===== config.mk =====
export PLATFORM = asap7
export DESIGN_NAME = decoder_il_stage
export DESIGN_NICKNAME = d
export VERILOG_FILES = /design/src/rtl/decoder_il_stage.sv
export SDC_FILE = /design/constraint.sdc
export NUM_CORES = 1
export LEC_CHECK = 0
export BUFFER_PORTS_ARGS = -buffer_cell BUFx3_ASAP7_75t_R
export CELL_PAD_IN_SITES_DETAIL_PLACEMENT = 1
export CELL_PAD_IN_SITES_GLOBAL_PLACEMENT = 2
export CORE_MARGIN = 1.5
export CORE_UTILIZATION = 34
export CORNER = TC
export DETAILED_ROUTE_END_ITERATION = 8
export GPL_TIMING_DRIVEN = 0
export MAX_ROUTING_LAYER = M5
export PLACE_DENSITY_LB_ADDON = 0.12
export SETUP_SLACK_MARGIN = 20.0
export SYNTH_ARGS = -nofsm -noshare
export SYNTH_HDL_FRONTEND = slang
export SYNTH_SLANG_ARGS = --single-unit
export TNS_END_PERCENT = 30

===== constraint.sdc =====
# times in ps, capacitances in fF
create_clock -name clk -period 860 [get_ports clk]
set_input_delay 172 -clock clk [delete_from_list [all_inputs] [get_ports clk]]
set_output_delay 172 -clock clk [all_outputs]
set_load 0.5 [all_outputs]

===== src/rtl/decoder_il_stage.sv =====
// decoder_il_stage: one-entry registered decoder for OP-IMM, LOAD and OP-IMM-32 with illegal counting.
`ifndef DECODER_OPER_DEFS
`define DECODER_OPER_DEFS
`define OPER_T logic [4:0]
`define OP_NOP    5'd0
`define OP_ADDI   5'd1
`define OP_SLTI   5'd2
`define OP_SLTIU  5'd3
`define OP_XORI   5'd4
`define OP_ORI    5'd5
`define OP_ANDI   5'd6
`define OP_SLLI   5'd7
`define OP_SRLI   5'd8
`define OP_SRAI   5'd9
`define OP_LB     5'd10
`define OP_LH     5'd11
`define OP_LW     5'd12
`define OP_LBU    5'd13
`define OP_LHU    5'd14
`define OP_LWU    5'd15
`define OP_LD     5'd16
`define OP_ADDIW  5'd17
`define OP_SLLIW  5'd18
`define OP_SRLIW  5'd19
`define OP_SRAIW  5'd20
`endif

module decoder_il_stage #(
  parameter int XLEN  = 32,
  parameter int CNT_W = 16
) (
  input  logic             clk,
  input  logic             rst,
  input  logic             flush,
  input  logic             in_valid,
  output logic             in_ready,
  input  logic [31:0]      inst,
  output logic             out_valid,
  input  logic             out_ready,
  output `OPER_T           op,
  output logic [XLEN-1:0]  imm,
  output logic [4:0]       rs1,
  output logic [4:0]       rd,
  output logic             illegal,
  output logic [CNT_W-1:0] illegal_cnt
);
  logic [2:0]       f3;
  logic             sh_ok, is_sh, dec_ill, in_xfer, out_xfer;
  logic [XLEN-1:0]  sext, zsh, dec_imm;
  `OPER_T           dec_op;
  logic             valid_d, valid_q, ill_d, ill_q;
  `OPER_T           op_d, op_q;
  logic [XLEN-1:0]  imm_d, imm_q;
  logic [4:0]       rs1_d, rs1_q, rd_d, rd_q;
  logic [CNT_W-1:0] cnt_d, cnt_q;

  assign f3    = inst[14:12];
  assign sext  = {{(XLEN-12){inst[31]}}, inst[31:20]};
  // legal shifts always have inst[25]=0 except RV64 6-bit shamt, so one extension covers all
  assign zsh   = {{(XLEN-6){1'b0}}, inst[25:20]};
  assign sh_ok = (XLEN == 64) || !inst[25];

  always_comb begin
    dec_op = `OP_NOP;
    is_sh  = 1'b0;
    case (inst[6:0])
      7'b0010011: case (f3)
        3'b000: dec_op = `OP_ADDI;
        3'b010: dec_op = `OP_SLTI;
        3'b011: dec_op = `OP_SLTIU;
        3'b100: dec_op = `OP_XORI;
        3'b110: dec_op = `OP_ORI;
        3'b111: dec_op = `OP_ANDI;
        3'b001: begin
          is_sh  = 1'b1;
          dec_op = (sh_ok && inst[31:26] == 6'b000000) ? `OP_SLLI : `OP_NOP;
        end
        3'b101: begin
          is_sh  = 1'b1;
          dec_op = !sh_ok ? `OP_NOP :
                   inst[31:26] == 6'b000000 ? `OP_SRLI :
                   inst[31:26] == 6'b010000 ? `OP_SRAI : `OP_NOP;
        end
        default: ;
      endcase
      7'b0000011: case (f3)
        3'b000: dec_op = `OP_LB;
        3'b001: dec_op = `OP_LH;
        3'b010: dec_op = `OP_LW;
        3'b100: dec_op = `OP_LBU;
        3'b101: dec_op = `OP_LHU;
        3'b110: dec_op = (XLEN == 64) ? `OP_LWU : `OP_NOP;
        3'b011: dec_op = (XLEN == 64) ? `OP_LD : `OP_NOP;
        default: ;
      endcase
      7'b0011011: if (XLEN == 64) case (f3)
        3'b000: dec_op = `OP_ADDIW;
        3'b001: begin
          is_sh  = 1'b1;
          dec_op = (inst[31:25] == 7'b0000000) ? `OP_SLLIW : `OP_NOP;
        end
        3'b101: begin
          is_sh  = 1'b1;
          dec_op = inst[31:25] == 7'b0000000 ? `OP_SRLIW :
                   inst[31:25] == 7'b0100000 ? `OP_SRAIW : `OP_NOP;
        end
        default: ;
      endcase
      default: ;
    endcase
  end

  assign dec_ill  = (dec_op == `OP_NOP);
  assign dec_imm  = dec_ill ? '0 : is_sh ? zsh : sext;
  assign in_ready = !flush && (!valid_q || out_ready);
  assign in_xfer  = in_valid && in_ready;
  assign out_xfer = valid_q && out_ready;

  always_comb begin
    valid_d = flush ? 1'b0 : in_xfer ? 1'b1 : out_xfer ? 1'b0 : valid_q;
    op_d    = in_xfer ? dec_op : op_q;
    imm_d   = in_xfer ? dec_imm : imm_q;
    rs1_d   = in_xfer ? inst[19:15] : rs1_q;
    rd_d    = in_xfer ? inst[11:7] : rd_q;
    ill_d   = in_xfer ? dec_ill : ill_q;
    cnt_d   = (in_xfer && dec_ill && !(&cnt_q)) ? cnt_q + 1'b1 : cnt_q;
  end

  always_ff @(posedge clk or posedge rst) begin
    if (rst) begin
      valid_q <= 1'b0;
      op_q    <= `OP_NOP;
      imm_q   <= '0;
      rs1_q   <= '0;
      rd_q    <= '0;
      ill_q   <= 1'b0;
      cnt_q   <= '0;
    end else begin
      valid_q <= valid_d;
      op_q    <= op_d;
      imm_q   <= imm_d;
      rs1_q   <= rs1_d;
      rd_q    <= rd_d;
      ill_q   <= ill_d;
      cnt_q   <= cnt_d;
    end
  end

  assign out_valid   = valid_q;
  assign op          = op_q;
  assign imm         = imm_q;
  assign rs1         = rs1_q;
  assign rd          = rd_q;
  assign illegal     = ill_q;
  assign illegal_cnt = cnt_q;
endmodule


* After elaboration in Yosys (flattened, before gate mapping)
Cells that the tools add are included.
W data, S select, Z words.
** Word-level totals
- Flip-flop bits (word level) :: 65
- Bits of input ports :: 37
- Output and inout port bits :: 66
- Word-level logic and storage cells :: 49
** Cells by class
- $add $sub $neg :: 1
- Equality and inequality tests :: 10
- Multiplexer cells :: 14
- Reductions and logical operators :: 17
** Operator list (count)
- $mux W32 :: 2
- $pmux W5 S8 :: 1
- $pmux W4 S5 :: 1
- $add A16 B1 Y16 const B :: 1
- $reduce_and A16 Y1 :: 1
- $eq A3 B3 Y1 const B :: 4
- $mux W4 :: 3
- $pmux W5 S2 :: 1
- $eq A7 B2 Y1 const B :: 1
- $eq A7 B5 Y1 const B :: 1
- $eq A3 B2 Y1 const B :: 2
- $eq A6 B5 Y1 const B :: 1
- $logic_and A1 B1 Y1 :: 6
- $logic_not A6 Y1 :: 1
- $logic_not A5 Y1 :: 1
- $mux W1 :: 5
- $logic_not A1 Y1 :: 4
- $eq A3 B1 Y1 const B :: 1
- $logic_not A3 Y1 :: 1
- $mux W3 :: 1
- $reduce_bool A3 Y1 :: 1
- $reduce_or A2 Y1 :: 1
- $logic_or A1 B1 Y1 :: 1

* Depth between registers and ports, before layout
Gate-level depths: netlist of the first run.
- Word-level depth :: 9
- Gate-level depth with buffers :: 8
- Gate-level depth less buffers :: 6

* Worst setup path before layout of the first run
OpenSTA, ideal clock, no wires.
- Path kind :: input to register
- Start :: input inst[26]
- End :: register imm_q[0] (netlist: imm[0])
- Arrival :: 414.7 ps
- Path slack :: 425.7 ps
- Stages on the path :: 7
- Buffers on the path :: 1
- Path through :: OR4x1 OR5x1 AO221x2 AND3x2 NAND2x2 BUFx6f OA211x2
** On the way
- Word-level cells in the longest chain between the ends :: 8
- Elaborated cells on any way between the ends :: 11
- Classes of those cells :: eq/ne (1); mux (7); reduce/logical (3)
** RTL lines
- start: declaration :: line 37 : input logic [31:0] inst,
- $eq A6 B5 Y1 :: line 82 : inst[31:26] == 6'b010000 ? `OP_SRAI : `OP_NOP;
- $mux W4 (no source line) (3 in series)
- $pmux W5 S8 (*) :: line 67 : 7'b0010011: case (f3)
- $pmux W5 S2 (*) :: line 66 : case (inst[6:0])
- $logic_not A5 Y1 (no source line) (*)
- $mux W32 (*) :: line 114 : assign dec_imm = dec_ill ? '0 : is_sh ? zsh : sext;
- end signal: assignment :: line 141 : imm_q <= imm_d;
- end: declaration :: line 53 : logic [XLEN-1:0] imm_d, imm_q;
Mark *: on every way between the ends. The rest lies on a longest branch, timed or not. The select of a mux whose other input is x is not followed.
A chain may end at the register's enable or synchronous reset.

* Worst setup path in the final report of the first run
- Start :: input inst[26]
- End :: register imm_q[8] (netlist: imm[8])
Same word-level chain as after synthesis.

==> results of run 1 <==
## layout make-up
| class | count | area [µm²] | area share [%] |
|---|---|---|---|
| clock buffer | 6 | 0.569 | 1.11 |
| tie | 45 | 1.97 | 3.83 |
| clock inverter | 1 | 0.0875 | 0.170 |
| tap | 76 | 2.22 | 4.31 |
| sequential | 44 | 16.7 | 32.4 |
| multi-input combinational | 141 | 15.7 | 30.6 |
| timing repair buffer | 101 | 9.07 | 17.6 |
| inverter | 58 | 2.55 | 4.96 |
| buffer | 32 | 2.54 | 4.93 |
## metrics by stage
step           cell area [µm²]  hold WS, ps  instances
4_1_cts                   51.4         55.5        504
6_report                  51.4         56.0        504
5_1_grt                   51.4         58.8        504
3_5_place_dp              50.8         56.7        497
3_3_place_gp              50.4         56.9        496
2_1_floorplan             39.5         54.8        320
## synthesized netlist by cell type, types with 3 or more instances
master,number,share of area [%]
BUFx2,28,5.4
OAI21x1,3,0.93
OA211x2,13,4.0
AND2x2,4,0.93
INVx1,58,6.7
XNOR2x2,4,1.7
OR2x2,28,6.5
AND4x1,8,2.2
AND3x1,6,1.4
AO21x1,6,1.4
OA21x2,13,3.5
OR3x1,6,1.4
AND5x1,4,1.2
NOR2x1,9,2.1
DFFASRHQNx1,44,44
OR5x1,7,2.2
OR4x1,3,0.81
XNOR2x1,12,5.6
## worst max-delay path, stage by stage
cell     delay (ps)
BUFx3            15
OR4x1            47
OR5x1            60
AO221x2          47
AND3x2           30
NAND2x2          20
BUFx6f           28
OA211x2          28
## cells by family after synthesis
logic type      share of synthesized area (%)
compound gates                           13.5
xor+xnor                                 7.29
buf+inv                                  13.5
flops                                    44.4
other cells                             0.233
simple gates                             21.1
## report_power, final
group          internal, µW  total [µW]  switching [µW]  leakage [µW]
Clock                  11.4        31.8            20.4      0.000750
Combinational          51.6        82.7            31.1        0.0306
Sequential             72.2        85.9            13.6       0.00797
## flip-flops by register name, indices dropped and copies added, names as in the netlist
register / cells
out_valid: 1
rd: 5
imm: 12
op: 4
illegal_cnt: 16
illegal: 1
rs1: 5
## path summary, 6_finish.rpt
kind,startpoint,endpoint,cells past startpoint
min in group asynchronous,rst,rs1[4],2
max reg2reg,illegal_cnt[1],illegal_cnt[8],6
min,illegal,illegal,1
max in group asynchronous,rst,imm[8],3
max,inst[26],imm[8],8
min reg2reg,illegal,illegal,1
## layer usage
metal,vias to the layer above,track usage [%],routed length [µm]
M3,140,12.9,445
M7,-,-,0
M5,0,3.05,74
M6,0,-,0
M4,72,2.82,71
M1,1113,-,-
M2,1529,11.7,316
## placed cells by master, fill, tap and decap left out, drive strengths merged
cell and n:
BUF 139, INV 59, DFFASRHQN 44, TIEHI 44
OR2 28, XNOR2 16, OA211 13, OA21 13
NOR2 9, AND4 8, OR5 7, AND3 7
AO21 6, OR3 6, AND2 4, AND5 4
OR4 3, OAI21 3, NAND2 3, NOR3 2
AO211 2, AO221 2, AO22 1, AOI21 1
AOI211 1, NAND3 1, AOI22 1, TIELO 1
==> results.yml, run 1 <==
die:
  die_area_um2: 183
  ioPinCount: 103
  die_h_um: 13.5
  num_rows: 38
  initial_core_util_pct: 35.0
  die_w_um: 13.5
  core_um2: 107
cts:
  htree_levels: 2
  clock_latency_ps: 58
  cts-root-buf: "BUFx2"
  postCtsSetupRepairBufs: 0
  ctsLongestPathBuffers: 2
  cts_hold_buf: 0
  cts_tree: "done"
  clk_pin_slew_worst_paths_ps: 42
  cts.repair.resized: 0
  cts_made_buffers: 5
  clock_sinks: 44
yosys:
  synthFlopType: "DFFASRHQNx1"
  async_flop_share_pct: 100
  synth_cell_type_count: 35
  ys_ff_latch: 44
  seq_area_frac_synth_pct: 44.4
  synth_cells: 277
  netlist_area_um2: 37.6
  yosys_warnings: 1
  synth.avg_cell_area_um2: 0.136
drt:
  antenna_left: 0
  vias: 2854
  drt_iter0_drc: 31
  dr.pass1.iters: 4
  avgViaCountPerCell: 5.66
  drt_wl_total_um: 907
  drc: 0
  wl_per_cell_um: 1.80
finish:
  synthToLayoutAreaGrowth_pct: 36.8
  finalCoreUtilization_pct: 47.8
  diodes: 0
  final_nets: 465
  drive_gt1_share_pct: 48.6
  fill_cells: 778
placed_design:
  dpl.hpwl_um: 737
  globalplace.congestion: 0.550
  port_buffers: 100
  pre_cts_slack_ps: 389
setup_path:
  critPathRequiredTime_ps: 900
  cp.arrival_ps: 451
  crit_path_end_kind: "flop"
  crit_type: "input port to flop"
  rrSetupSlack_ps: 513
  worstPathMaxFanout: 10
  startpoint_type: "input port"
hold_path:
  hold_path_class: "flop to flop"
global_routing:
  grt_max_degree: 32
  grt_overflow: 0
  grt_pass1_wl_um: 1460
  grt_pass1_vias: 2931
  grt_util_all_layers_pct: 8.11
sta:
  final.setup_skew_ps: 6.83
  fin_tns_setup_ps: 0
  tightest_slew_ps: 124
  slew_headroom_pct: 61.2
  fmax_mhz: 2430
  setup_ws_ps: 448
  rsz0062_at_grt: "no"
  post-route-period-util_pct: 47.9
  slew_viol_final: 0
  layout_min_cycle_time_ps: 412
  setup_violations: 0
  hold_viol_final: 0
status:
  status: "finished, final reports clean"
run:
  cap_violations: 0
power_and_ir_drop:
  power_uw: 200
  powerDensity_mw_per_mm2: 3900
  leakage_uw: 0.0393
  vdd_ir_drop_max_mv: 1.37
No activity file was read; power rests on OpenSTA's default activity.
==> run 2, diff against run 1 <==
--- a/config.mk
+++ b/config.mk
@@ -9,7 +9,7 @@
 export CELL_PAD_IN_SITES_DETAIL_PLACEMENT = 1
 export CELL_PAD_IN_SITES_GLOBAL_PLACEMENT = 2
 export CORE_MARGIN = 1.5
-export CORE_UTILIZATION = 34
+export CORE_UTILIZATION = 32
 export CORNER = TC
 export DETAILED_ROUTE_END_ITERATION = 8
 export GPL_TIMING_DRIVEN = 0
==> constraint.sdc (replaced) <==
# times in ps, capacitances in fF
create_clock -name clk -period 410 [get_ports clk]
set_input_delay 82 -clock clk [delete_from_list [all_inputs] [get_ports clk]]
set_output_delay 82 -clock clk [all_outputs]
set_load 0.5 [all_outputs]
==> results.yml, run 2 (synthesized netlist as in run 1, its figures left out) <==
cts:
  htree_levels: 2
  cts.repair.resized: 0
  cts_made_buffers: 5
  cts-root-buf: "BUFx4"
  cts_tree: "done"
  clock_latency_ps: 57
  ctsLongestPathBuffers: 2
  cts_hold_buf: 0
  postCtsSetupRepairBufs: 0
  clk_pin_slew_worst_paths_ps: 25
  clock_sinks: 44
die:
  num_rows: 39
  die_area_um2: 191
  die_w_um: 13.8
  ioPinCount: 103
  die_h_um: 13.8
  core_um2: 114
  initial_core_util_pct: 33.1
setup_path:
  setup.worst_path.end: "illegal_cnt[6]"
  rrSetupSlack_ps: 71
  timing.critical_path.buf_inv: 1
  crit_chain: "OR5x1 -> OR5x1 -> OR3x1 -> BUFx2 -> AND5x1 -> XNOR2x1"
  cp.arrival_ps: 380
  startpoint_type: "flop"
  worst-path-stages: 6
  critPathMaxStageDelay_ps: 81
  crit_type: "flop to flop"
  r2r_end: "illegal_cnt[6]"
  cp_slowest_cell: "DFFASRHQNx1"
  r2r_cells: 6
  critPathRequiredTime_ps: 451
  cpMostUsedCell: "OR5x1"
  cp-startpoint: "illegal_cnt[8]"
  timing.rr.start: "illegal_cnt[8]"
  crit_path_end_kind: "flop"
  crit_family: "simple AND/OR/NAND/NOR gates"
  worstPathMaxFanout: 10
finish:
  synthToLayoutAreaGrowth_pct: 36.8
  largest_register_ffs: 16
  layout_commonest_cell: "BUFx3"
  fill_cells: 810
  diodes: 0
  final_nets: 465
  fin_cells: 505
  layout_common_cells: "BUFx3, INVx1, DFFASRHQNx1, TIEHIx1"
  drive_gt1_share_pct: 48.5
drt:
  vias: 2854
  wl_per_cell_um: 1.77
  dr.pass1.iters: 4
  drc: 0
  drt_wl_total_um: 895
  drt_iter0_drc: 33
  antenna_left: 0
  avgViaCountPerCell: 5.65
power_and_ir_drop:
  powerDensity_mw_per_mm2: 8100
  vdd_ir_drop_max_mv: 4.74
  pwr-share-comb_pct: 41.6
  leakage_uw: 0.0393
  p_seq_share_pct: 43.4
  switching_share_pct: 31.9
  pwr-share-clk_pct: 15.0
  internal_power_uw: 284
  switchingPower_uw: 133
sta:
  fin_tns_setup_ps: 0
  tightest_slew_ps: 126
  setup_violations: 0
  slew_viol_final: 0
  rsz0062_at_grt: "no"
  hold_viol_final: 0
  final.setup_skew_ps: 4.18
  slew_headroom_pct: 60.5
  layout_min_cycle_time_ps: 339
  fmax_mhz: 2950
  finalHoldWorstSlack_ps: 34.4
  post-route-period-util_pct: 82.8
global_routing:
  grt_pass1_vias: 2864
  grt_overflow: 0
  grt_pass1_wl_um: 1440
  grt_util_all_layers_pct: 7.52
  grt_max_degree: 30
placed_design:
  port_buffers: 100
  dpl.hpwl_um: 736
  dp.cells: 499
  globalplace.congestion: 0.542
run:
  cap_violations: 0
status:
  status: "finished, final reports clean"
hold_path:
  hold_path_class: "input port to async pin"
==> run 2: power groups by stage <==
| stage | clock network (µW) | registers [µW] | logic, µW |
|---|---|---|---|
| finish | 62.5 | 181 | 173 |
| global route | 68.1 | 184 | 185 |
| CTS | 64.8 | 181 | 177 |
| detailed placement | 0 | 185 | 177 |
| global placement | 0 | 185 | 175 |
| floorplan | 0 | 181 | 98.6 |
==> run 2: metrics by stage <==
step / util [%] / instance area, µm² / power [µW] / setup slack [ps]
finish: 45.2 / 51.4 / 417 / 70.6
global route: 45.2 / 51.4 / 437 / 57.7
CTS: 45.2 / 51.4 / 423 / 68.3
detailed placement: 44.7 / 50.8 / 362 / 27.1
global placement: 44.4 / 50.5 / 359 / 27.4
floorplan: - / 39.5 / 280 / 65.7
==> run 2: area by class of cell <==
cell class | count | area (µm²) | area share, %
clock inverter | 1 | 0.0729 | 0.142
buffer | 32 | 2.54 | 4.93
clock buffer | 5 | 0.510 | 0.993
timing repair buffer | 101 | 9.07 | 17.6
sequential | 44 | 16.7 | 32.4
tap | 78 | 2.27 | 4.42
tie | 45 | 1.97 | 3.83
multi-input combinational | 141 | 15.7 | 30.6
inverter | 58 | 2.55 | 4.96
==> run 2: how the worst min path moves through the flow <==
stage | end | slack [ps] | cells past startpoint
3_5_place_dp | illegal | 57 | 1
3_3_place_gp | illegal | 57 | 1
6_report | rd[1] | 34 | 2
2_1_floorplan | illegal | 55 | 1
4_1_cts | rd[1] | 34 | 2
5_1_grt | rd[1] | 34 | 2
==> run 2: worst register-to-register path, stage by stage, from the launching register on <==
cell and delay, ps:
DFFASRHQNx1 81, OR5x1 57, OR5x1 60, OR3x1 42, BUFx2 36, AND5x1 35, XNOR2x1 13
==> run 2: routing by layer <==
metal	global-route usage [%]	vias to the layer above	routed length, µm	part of all wire, %
M4	2.86	79	75	8.4
M7	-	-	0	0
M6	-	0	0	0
M2	11.6	1514	327	37
M3	11.1	147	419	47
M1	-	1114	-	-
M5	2.87	0	71	7.9
==> run 3, diff against run 2 <==
--- a/config.mk
+++ b/config.mk
@@ -5,11 +5,12 @@
 export SDC_FILE = /design/constraint.sdc
 export NUM_CORES = 1
 export LEC_CHECK = 0
+export ABC_AREA = 1
 export BUFFER_PORTS_ARGS = -buffer_cell BUFx3_ASAP7_75t_R
 export CELL_PAD_IN_SITES_DETAIL_PLACEMENT = 1
 export CELL_PAD_IN_SITES_GLOBAL_PLACEMENT = 2
 export CORE_MARGIN = 1.5
-export CORE_UTILIZATION = 32
+export CORE_UTILIZATION = 34
 export CORNER = TC
 export DETAILED_ROUTE_END_ITERATION = 8
 export GPL_TIMING_DRIVEN = 0
==> constraint.sdc (replaced) <==
# times in ps, capacitances in fF
create_clock -name clk -period 320 [get_ports clk]
set_input_delay 64 -clock clk [delete_from_list [all_inputs] [get_ports clk]]
set_output_delay 64 -clock clk [all_outputs]
set_load 0.5 [all_outputs]
==> results.yml, run 3 <==
status:
  status: "finished, final reports clean"
sta:
  fmax_mhz: 3450
  final.setup_skew_ps: 4.13
  rsz0062_at_grt: "yes"
  slew_headroom_pct: 71.5
  tightest_slew_ps: 91.3
  hold_viol_final: 0
  layout_min_cycle_time_ps: 290
  slew_viol_final: 0
  setup_violations: 0
  post-route-period-util_pct: 90.6
  finalHoldWorstSlack_ps: 14.6
finish:
  final_nets: 553
  diodes: 0
  drive_gt1_share_pct: 38.1
  largest_register_ffs: 16
  layout_common_cells: "BUFx3, INVx1, NAND2x1, DFFASRHQNx1, TIEHIx1"
  final-seq-area_um2: 16.7
  synthToLayoutAreaGrowth_pct: 33.2
  fill_cells: 933
  finalCoreUtilization_pct: 45.9
  layout_commonest_cell: "BUFx3"
  multi_input_area_um2: 24.2
global_routing:
  grt_pass1_wl_um: 1670
  grt_use_m3_pct: 11.2
  grt_overflow: 0
  grt_use_m4_pct: 2.58
  grt_pass1_vias: 3318
  grt_util_all_layers_pct: 7.93
  use_m2_pct: 14.3
  grt_max_degree: 29
  busiest_layer: "M2"
die:
  num_rows: 43
  initial_core_util_pct: 34.4
  die_h_um: 14.7
  die_area_um2: 217
  ioPinCount: 103
  core_um2: 136
  die_w_um: 14.7
yosys:
  synth_cell_type_count: 31
  synth.avg_cell_area_um2: 0.131
  synth_cells: 357
  ys_ff_latch: 44
  netlist_area_um2: 46.8
  synthFlopType: "DFFASRHQNx1"
  synth_top_area_cell: "DFFASRHQNx1"
  netlist.area_leader.share_pct: 35.6
  synth.most_common_cell: "INVx1"
  async_flop_share_pct: 100
  yosys_warnings: 1
  synth.area.top_cells: "DFFASRHQNx1, NAND2x1, NOR2x1"
  seq_area_frac_synth_pct: 35.6
  ys_top_cells_by_count: "INVx1, NAND2x1, DFFASRHQNx1"
cts:
  cts-root-buf: "BUFx4"
  htree_levels: 2
  clk_pin_slew_worst_paths_ps: 28
  cts_made_buffers: 5
  clock_sinks: 44
  clock_latency_ps: 60
  ctsLongestPathBuffers: 2
  cts_tree: "done"
  cts_hold_buf: 0
setup_path:
  timing.rr.start: "illegal_cnt[1]"
  worstPathMaxFanout: 10
  r2r_cells: 8
  cp-startpoint: "out_valid"
  critPathRequiredTime_ps: 256
  crit_path_end_kind: "output pin"
  setup.worst_path.end: "in_ready"
  crit_type: "flop to output pin"
  rrSetupSlack_ps: 33
  cp.arrival_ps: 226
  r2r_end: "illegal_cnt[0]"
  startpoint_type: "flop"
drt:
  drc: 0
  avgViaCountPerCell: 5.48
  dr.pass1.iters: 2
  drt_wl_total_um: 1060
  drt_iter0_drc: 37
  wl_per_cell_um: 1.75
  vias: 3304
  antenna_left: 0
hold_path:
  hold_path_class: "input port to async pin"
run:
  cap_violations: 0
placed_design:
  port_buffers: 98
  globalplace.congestion: 0.569
  dpl.hpwl_um: 850
power_and_ir_drop:
  vdd_ir_drop_max_mv: 2.52
  powerDensity_mw_per_mm2: 7130
  power_uw: 445
  leakage_uw: 0.0486
## run 3: cell types whose count changed after synthesis, moves of 8 or more
cell,before,now
AOI211x1,1,11
XOR2x2,0,12
OA21x2,13,3
NOR2x1,9,42
OA211x2,13,0
NAND3x1,1,21
INVx2,0,8
OR2x2,28,0
NAND2x1,2,48
AND3x1,6,17
XNOR2x1,12,0
AO21x1,6,18
## run 3: worst min path at each step
stage	endpoint	slack [ps]	startpoint
2_1_floorplan	op[2]	55	op[2]
6_report	illegal_cnt[3]	15	rst
4_1_cts	illegal_cnt[3]	14	rst
3_5_place_dp	op[2]	57	op[2]
5_1_grt	illegal_cnt[3]	13	rst
3_3_place_gp	op[2]	56	op[2]
## run 3: routing by layer
| metal | share of wire [%] | routed length [µm] |
|---|---|---|
| M7 | 0 | 0 |
| M6 | 0 | 0 |
| M5 | 4.5 | 47 |
| M4 | 8.7 | 92 |
| M3 | 43 | 452 |
| M2 | 44 | 463 |
## run 3: cells by family (layout without fill, tap and decap cells)
logic type	count (synthesis)	count (layout)	share of synthesized area, %
compound gates	48	48	12.1
xor+xnor	12	12	4.11
buf+inv	100	217	13.2
flops	44	44	35.6
other cells	2	45	0.187
simple gates	151	151	34.8
## run 3: area by class of cell
| cell class | instances | share of cell area (%) |
|---|---|---|
| inverters | 67 | 5.19 |
| well taps | 86 | 4.02 |
| tie cells | 45 | 3.15 |
| plain buffers | 33 | 5.16 |
| flip-flops and latches | 44 | 26.7 |
| repair buffers | 109 | 15.7 |
| clock buffers | 5 | 0.818 |
| clock inverters | 3 | 0.444 |
| multi-input cells | 211 | 38.8 |
## run 3: power breakdown
group | leakage [µW] | switching, µW | internal [µW]
logic | 0.0406 | 87.1 | 105
registers | 0.00700 | 12.7 | 145
clock network | 0.000929 | 61.3 | 33.6
## run 3: what timing repair did
action / 4_1_cts / 5_1_grt
pin swaps: 1 / 2
setup buffers: 3 / 7
gates resized for setup: 5 / 2
endpoints found under the setup margin: 33 / 16
## run 3: per-stage QoR
stage / setup TNS (ps) / cell area, µm² / setup slack [ps] / instances
final: 0 / 62.4 / 30.1 / 603
after global routing: 0 / 62.4 / 17.2 / 603
after detailed placement: -414 / 60.6 / -26.6 / 585
after CTS: 0 / 61.8 / 17.4 / 596
after floorplan: 0 / 49.1 / 17.2 / 400
after global placement: -376 / 60.2 / -24.6 / 584
## run 3: worst max-delay path: stages (launching register included)
cell and delay, ps:
DFFASRHQNx1 68, NOR2x1 21, NOR2x1 22, BUFx3 32
BUFx3 22
